$ cat config.mk
export PLATFORM = ihp-sg13g2
export DESIGN_NAME = exe_stage_mc
export DESIGN_NICKNAME = d
export VERILOG_FILES = /design/src/rtl/exe_pkg.sv /design/src/rtl/exe_mul_iter.sv /design/src/rtl/exe_stage_mc.sv
export SDC_FILE = /design/constraint.sdc
export NUM_CORES = 2
export LEC_CHECK = 0
export ABC_AREA = 1
export BUFFER_PORTS_ARGS = -buffer_cell sg13g2_buf_2
export CORE_ASPECT_RATIO = 1.25
export CORE_MARGIN = 20
export CORE_UTILIZATION = 25
export DETAILED_ROUTE_END_ITERATION = 6
export GPL_ROUTABILITY_DRIVEN = 0
export GPL_TIMING_DRIVEN = 1
export PLACE_DENSITY = 0.49
export SLEW_MARGIN = 10
export SYNTH_ARGS = -nofsm -noshare
export SYNTH_HDL_FRONTEND = slang
export SYNTH_HIERARCHICAL = 1
export SYNTH_SLANG_ARGS = --single-unit
$ cat constraint.sdc
create_clock -name clk -period 11.7 [get_ports clk]
set_input_delay 0 -clock clk [delete_from_list [all_inputs] [get_ports clk]]
set_output_delay 0 -clock clk [all_outputs]
set_load 0.01 [all_outputs]
$ cat src/rtl/exe_pkg.sv
// exe_pkg: ALU command encodings, shifter types and FSM states for the execute stage
package exe_pkg;
  localparam logic [3:0] MOV = 4'b0001;
  localparam logic [3:0] MVN = 4'b1001;
  localparam logic [3:0] ADD = 4'b0010;
  localparam logic [3:0] ADC = 4'b0011;
  localparam logic [3:0] SUB = 4'b0100;
  localparam logic [3:0] SBC = 4'b0101;
  localparam logic [3:0] AND = 4'b0110;
  localparam logic [3:0] ORR = 4'b0111;
  localparam logic [3:0] EOR = 4'b1000;
  localparam logic [3:0] MUL = 4'b1010;
  localparam logic [1:0] SH_LSL = 2'd0;
  localparam logic [1:0] SH_LSR = 2'd1;
  localparam logic [1:0] SH_ASR = 2'd2;
  localparam logic [1:0] SH_ROR = 2'd3;
  typedef enum logic [1:0] {S_IDLE, S_MUL, S_DONE} state_t;
endpackage

$ cat src/rtl/exe_mul_iter.sv
// exe_mul_iter: radix-2^MUL_STEP shift-add multiplier, low DATA_W bits of the product.
// MUL_EARLY_TERM_EN stops as soon as the remaining multiplier bits are zero.
module exe_mul_iter #(
  parameter int DATA_W = 32,
  parameter int MUL_STEP = 2
) (
  input  logic              clk,
  input  logic              rst,
  input  logic              start,
  input  logic              abort,
  input  logic [DATA_W-1:0] a,
  input  logic [DATA_W-1:0] b,
  output logic              done,
  output logic [DATA_W-1:0] product
);
  localparam int N = DATA_W / MUL_STEP;
  localparam int CW = $clog2(N + 1);
  logic [DATA_W-1:0] a_r, b_r;
  logic [CW-1:0] cnt;
  logic fin, last;
  // start retires the first digit, so done covers the step in flight this cycle
`ifdef MUL_EARLY_TERM_EN
  assign fin = (cnt == CW'(N)) || (b_r == '0);
  assign last = (cnt == CW'(N - 1)) || ((b_r >> MUL_STEP) == '0);
`else
  assign fin = cnt == CW'(N);
  assign last = cnt == CW'(N - 1);
`endif
  assign done = fin || last;
  always_ff @(posedge clk or posedge rst)
    if (rst) begin
      cnt <= CW'(N);
      a_r <= '0;
      b_r <= '0;
      product <= '0;
    end else if (abort) begin
      cnt <= CW'(N);
      a_r <= '0;
      b_r <= '0;
      product <= '0;
    end else if (start) begin
      cnt <= CW'(1);
      product <= a * DATA_W'(b[MUL_STEP-1:0]);
      a_r <= a << MUL_STEP;
      b_r <= b >> MUL_STEP;
    end else if (!fin) begin
      cnt <= cnt + 1'b1;
      product <= product + a_r * DATA_W'(b_r[MUL_STEP-1:0]);
      a_r <= a_r << MUL_STEP;
      b_r <= b_r >> MUL_STEP;
    end
endmodule

$ cat src/rtl/exe_stage_mc.sv
// exe_stage_mc: forwarding, Val2 shifter, ALU, branch target and iterative MUL with a valid/ready output register.
// Optional MUL_EARLY_TERM_EN shortens multiplies whose remaining multiplier bits are zero.
module exe_stage_mc import exe_pkg::*; #(
  parameter int DATA_W = 32,
  parameter int IMM_W = 24,
  parameter int N_FWD = 2,
  parameter int MUL_STEP = 2,
  localparam int SW = $clog2(N_FWD + 1)
) (
  input  logic                    clk,
  input  logic                    rst,
  input  logic                    flush,
  input  logic                    in_valid,
  output logic                    in_ready,
  input  logic [3:0]              exe_cmd,
  input  logic                    mem_r_en,
  input  logic                    mem_w_en,
  input  logic                    imm,
  input  logic                    c_in,
  input  logic                    v_in,
  input  logic [DATA_W-1:0]       pc,
  input  logic [DATA_W-1:0]       val1,
  input  logic [DATA_W-1:0]       val_rm,
  input  logic [N_FWD*DATA_W-1:0] fwd_data,
  input  logic [SW-1:0]           sel_src1,
  input  logic [SW-1:0]           sel_src2,
  input  logic [11:0]             shift_operand,
  input  logic [IMM_W-1:0]        signed_imm,
  output logic                    out_valid,
  input  logic                    out_ready,
  output logic [DATA_W-1:0]       alu_res,
  output logic [DATA_W-1:0]       branch_addr,
  output logic                    out_n,
  output logic                    out_z,
  output logic                    out_c,
  output logic                    out_v,
  output logic                    busy
);
  localparam int M = DATA_W - 1;
  state_t state, state_n;
  logic [DATA_W-1:0] src1, src2, val2, asr, b_eff, res, off, br, mul_prod, mul_br;
  logic [DATA_W:0] sum;
  logic [4:0] sh;
  logic load_ok, accept, is_mul, arith, sub, cin_add, c_res, v_res, mul_done, mul_c, mul_v;
  function automatic logic [DATA_W-1:0] ror(input logic [DATA_W-1:0] x, input logic [4:0] r);
    return (x >> r) | (x << (DATA_W - int'(r)));
  endfunction
  always_comb begin
    src1 = sel_src1 == '0 ? val1 : '0;
    src2 = sel_src2 == '0 ? val_rm : '0;
    for (int k = 1; k <= N_FWD; k++) begin
      if (sel_src1 == SW'(k)) src1 = fwd_data[(k-1)*DATA_W +: DATA_W];
      if (sel_src2 == SW'(k)) src2 = fwd_data[(k-1)*DATA_W +: DATA_W];
    end
  end
  assign sh = shift_operand[11:7];
  assign asr = $signed(src2) >>> sh;
  assign val2 = (mem_r_en || mem_w_en) ? DATA_W'(shift_operand)
              : imm ? ror(DATA_W'(shift_operand[7:0]), {shift_operand[11:8], 1'b0})
              : shift_operand[6:5] == SH_LSL ? src2 << sh
              : shift_operand[6:5] == SH_LSR ? src2 >> sh
              : shift_operand[6:5] == SH_ASR ? asr
              : ror(src2, sh);
  // subtraction is a + ~b + carry, so C is the ARM no-borrow flag
  assign arith = exe_cmd == ADD || exe_cmd == ADC || exe_cmd == SUB || exe_cmd == SBC;
  assign sub = exe_cmd == SUB || exe_cmd == SBC;
  assign b_eff = sub ? ~val2 : val2;
  assign cin_add = exe_cmd == SUB ? 1'b1 : (exe_cmd == ADC || exe_cmd == SBC) ? c_in : 1'b0;
  assign sum = {1'b0, src1} + {1'b0, b_eff} + (DATA_W + 1)'(cin_add);
  assign c_res = arith ? sum[DATA_W] : c_in;
  assign v_res = arith ? (src1[M] == b_eff[M]) && (sum[M] != src1[M]) : v_in;
  always_comb begin
    case (exe_cmd)
      MOV: res = val2;
      MVN: res = ~val2;
      ADD, ADC, SUB, SBC: res = sum[M:0];
      AND: res = src1 & val2;
      ORR: res = src1 | val2;
      EOR: res = src1 ^ val2;
      default: res = '0;
    endcase
  end
  assign off = DATA_W'($signed(signed_imm));
  assign br = pc + (off << 2);
  assign load_ok = !out_valid || out_ready;
  assign in_ready = state == S_IDLE && load_ok;
  assign accept = in_valid && in_ready && !flush;
  assign is_mul = exe_cmd == MUL;
  assign busy = state != S_IDLE;
  exe_mul_iter #(.DATA_W(DATA_W), .MUL_STEP(MUL_STEP)) u_mul (
    .clk(clk), .rst(rst), .start(accept && is_mul), .abort(flush),
    .a(src1), .b(src2), .done(mul_done), .product(mul_prod)
  );
  always_comb
    state_n = flush ? S_IDLE
            : (accept && is_mul) ? S_MUL
            : (state == S_MUL && mul_done) ? S_DONE
            : (state == S_DONE && load_ok) ? S_IDLE
            : state;
  always_ff @(posedge clk or posedge rst)
    if (rst) state <= S_IDLE;
    else state <= state_n;
  always_ff @(posedge clk or posedge rst)
    if (rst) begin
      out_valid <= 1'b0;
      alu_res <= '0;
      branch_addr <= '0;
      {out_n, out_z, out_c, out_v} <= '0;
      mul_br <= '0;
      mul_c <= 1'b0;
      mul_v <= 1'b0;
    end else begin
      if (accept && is_mul) begin
        mul_br <= br;
        mul_c <= c_in;
        mul_v <= v_in;
      end
      if (flush) out_valid <= 1'b0;
      else if (accept && !is_mul) begin
        out_valid <= 1'b1;
        alu_res <= res;
        branch_addr <= br;
        {out_n, out_z, out_c, out_v} <= {res[M], res == '0, c_res, v_res};
      end else if (state == S_DONE && load_ok) begin
        out_valid <= 1'b1;
        alu_res <= mul_prod;
        branch_addr <= mul_br;
        {out_n, out_z, out_c, out_v} <= {mul_prod[M], mul_prod == '0, mul_c, mul_v};
      end else if (out_ready) out_valid <= 1'b0;
    end
endmodule

==> impl_metrics.ini <==
[clock_tree]
clk-insertion-delay-late_ns = 0.27
h-tree-depth = 2
clockBufferDepth = 3
cts_sinks = 201
cts-resized-gates = 0
cts_tree = done
cts_made_buffers = 31
cts_setup_buffers = 0
cts.clk_slew.worst_paths_ns = 0.03
cts-root-buf = buf_16

[timing]
final-setup-viol-count = 0
fmax_mhz = 187
tightest_slew_ns = 1.03
report.final.slew_viol_count = 0
fanout_violations = 0
min_period_over_period_pct = 45.7
hold_slack_ns = 0.0536
fin_crit_ns = 5.34
final_hold_viol_count = 0
rsz0062_at_grt = false
slew_headroom_pct = 59.0
setup_tns_ns = 0
skew_ns = 0.0136

[cells_and_area]
n_antenna_cell = 0
multi_input_area_um2 = 29700
design_area_um2 = 48000
seqCellArea_um2 = 9850
fillers = 12600
drive_above_1_share_pct = 11.7
area_growth_pct = 8.22
fin_nets = 4691

[floorplanning]
initial_core_util_pct = 25.3
die_area_um2 = 213000
die_height_um = 511
die_w_um = 417
design.core.area_um2 = 175000
rows = 123
ioPinCount = 285
nWellTaps = 0

[status]
status = complete, no violations

[logic_synthesis]
synth_common_cells = 962 x nand2_1, 477 x o21ai_1, 389 x nor2_1
synth_area_leaders = dfrbpq_1 22%, nand2_1 16%, o21ai_1 9.8%
syn_nets = 4343
synth_area_um2 = 44300
ys_types = 37
netlist_instances = 4129
syn_avg_cell_area_um2 = 10.7
synth_most_common_cell = nand2_1
synth.largest_area_cell = dfrbpq_1
ys_seq_elements = 201
synth_top_area_share_pct = 22.2
ys_seq_area_share_pct = 22.2
synth_ff_type = dfrbpq_1
ys_warn_count = 4

[worst_hold_path]
hold_path.class = in2reg
hp-start = pc[2]
holdPathEnd = mul_br[2]
min_delay_path_depth = 3

[setup_path]
r2r_slack_ns = 7.80
slowest_delay_ns = 0.23
cp_num_buf_inv = 5
crit_cells = 52
critPathSlowestCell = buf_1
critPathTopFamily = simple AND/OR/NAND/NOR gates
cp_common_cell = nand3_1
cp_data_arrival_time_ns = 5.49
end_kind = register
worstPathMaxFanout = 8
crit_type = in2reg
required_ns = 11.84
regToRegStartpoint = out_valid
ff2ff_path_depth = 30
timing.rr.end = out_z
worst_setup_path_start_kind = primary input

[grt]
first_global_vias = 27900
grt_start_max_net_pins = 9
use_metal3_pct = 14.3
metal2_usage_pct = 21.6
antenna_found_initial = 1
track_usage_pct = 9.06
grt_pass1_wl_um = 217000
metal4_usage_pct = 1.00
top_usage_layer = Metal2
gr-total-overflow = 0

[job]
max_cap_violations = 0

[placement]
numPortBuffers = 284
dp_hpwl_um = 133000
placed_area_um2 = 46300

[pwr]
ir_drop_uv = 2260
power.leakage_nw = 8030
p_per_area_nw_per_um2 = 49.7

[routing]
vias = 29100
ant_nets = 0
firstDrtPassIters = 5
drc = 0
drtIter0Drc = 2145
vias_per_cell = 6.51
routed_wl_um = 154000
routedWlPerCell_um = 34.4
==> flip-flops by register name, summed over array words and instances (netlist names) <==
signal         flops
alu_res           32
branch_addr       32
mul_br            32
u_mul/product     32
u_mul/a_r         30
u_mul/b_r         30
u_mul/cnt          5
state              2
mul_c              1
mul_v              1
out_c              1
out_v              1
out_valid          1
out_z              1
==> where the power goes <==
group | internal (W) | total, W | switching, W
Sequential | 0.00104 | 0.00107 | 0.0000321
Combinational | 0.000220 | 0.000660 | 0.000440
Clock | 0.000423 | 0.000657 | 0.000227
Total | 0.00168 | 0.00239 | 0.000699
==> metrics by stage <==
stage               setup slack, ns  cells  total power, W  util, %
floorplan                      7.67   4129         0.00149        -
global placement               6.00   4436         0.00173     26.5
detailed placement             6.06   4436         0.00173     26.5
CTS                            6.35   4479         0.00239     27.4
global route                   5.68   4479         0.00249     27.4
finish                         6.36   4479         0.00239     27.4
==> area by class of cell <==
cell class                 count  area share, %
clock buffer                  34           3.22
clock inverter                 1         0.0113
inverter                     332           3.95
multi-input combinational   3311           62.0
sequential                   201           20.5
timing repair buffer         600           10.3
==> kinds of logic after synthesis <==
| group | synth area share, % |
|---|---|
| AO/OA/AOI/OAI | 23.1 |
| flip-flops | 22.2 |
| buffers and inverters | 10.7 |
| XOR/XNOR | 4.91 |
| AND/OR/NAND/NOR | 38.4 |
| multiplexers | 0.655 |
==> worst max-delay path by stage <==
stage / start / endpoint / slack [ns]
finish: sel_src2[0] / out_z / 6.36
global route: sel_src2[0] / out_z / 5.68
CTS: sel_src2[0] / out_z / 6.35
detailed placement: sel_src2[0] / out_z / 6.06
global placement: sel_src2[0] / out_z / 6.00
floorplan: sel_src2[1] / out_z / 7.67
==> layer usage <==
layer	wire length [um]	vias up
Metal5	742	-
Metal4	12600	63
Metal3	66800	1252
Metal2	73800	13400
Metal1	-	14400
==> cells in the final DEF, fill, tap and decap left out, types with 4 or more instances in the layout <==
cell type	netlist	final
nand2_1	962	962
nor3_1	40	40
buf_2	37	284
inv_4	7	7
nor4_1	17	17
a21oi_1	355	355
nor2b_1	44	44
a22oi_1	151	151
and3_1	31	31
a221oi_1	23	23
inv_1	309	310
o21ai_1	477	477
nand2b_2	4	4
nand3b_1	13	13
dfrbpq_1	201	201
buf_1	206	308
nand4_1	21	21
nand3_1	235	235
buf_16	9	34
xnor2_1	91	91
xor2_1	59	59
nand2_2	160	160
a21oi_2	7	7
nand2b_1	106	106
mux2_1	16	16
a21o_1	48	48
and2_1	40	40
nor2_1	389	389
nor2_2	9	9
inv_2	14	14
or2_1	8	8
dlygate4sd3_1	0	8
==> worst min-delay path, cell delays in order <==
cell and delay, ns:
buf_2 0.06, xor2_1 0.10, mux2_1 0.12
==> repair_timing <==
action                                  in CTS  in global routing
hold buffers                                 8                  0
endpoints found under the setup margin       0                  0
hold endpoints to repair                    12                  0
Power figures use the tool's default switching activity.
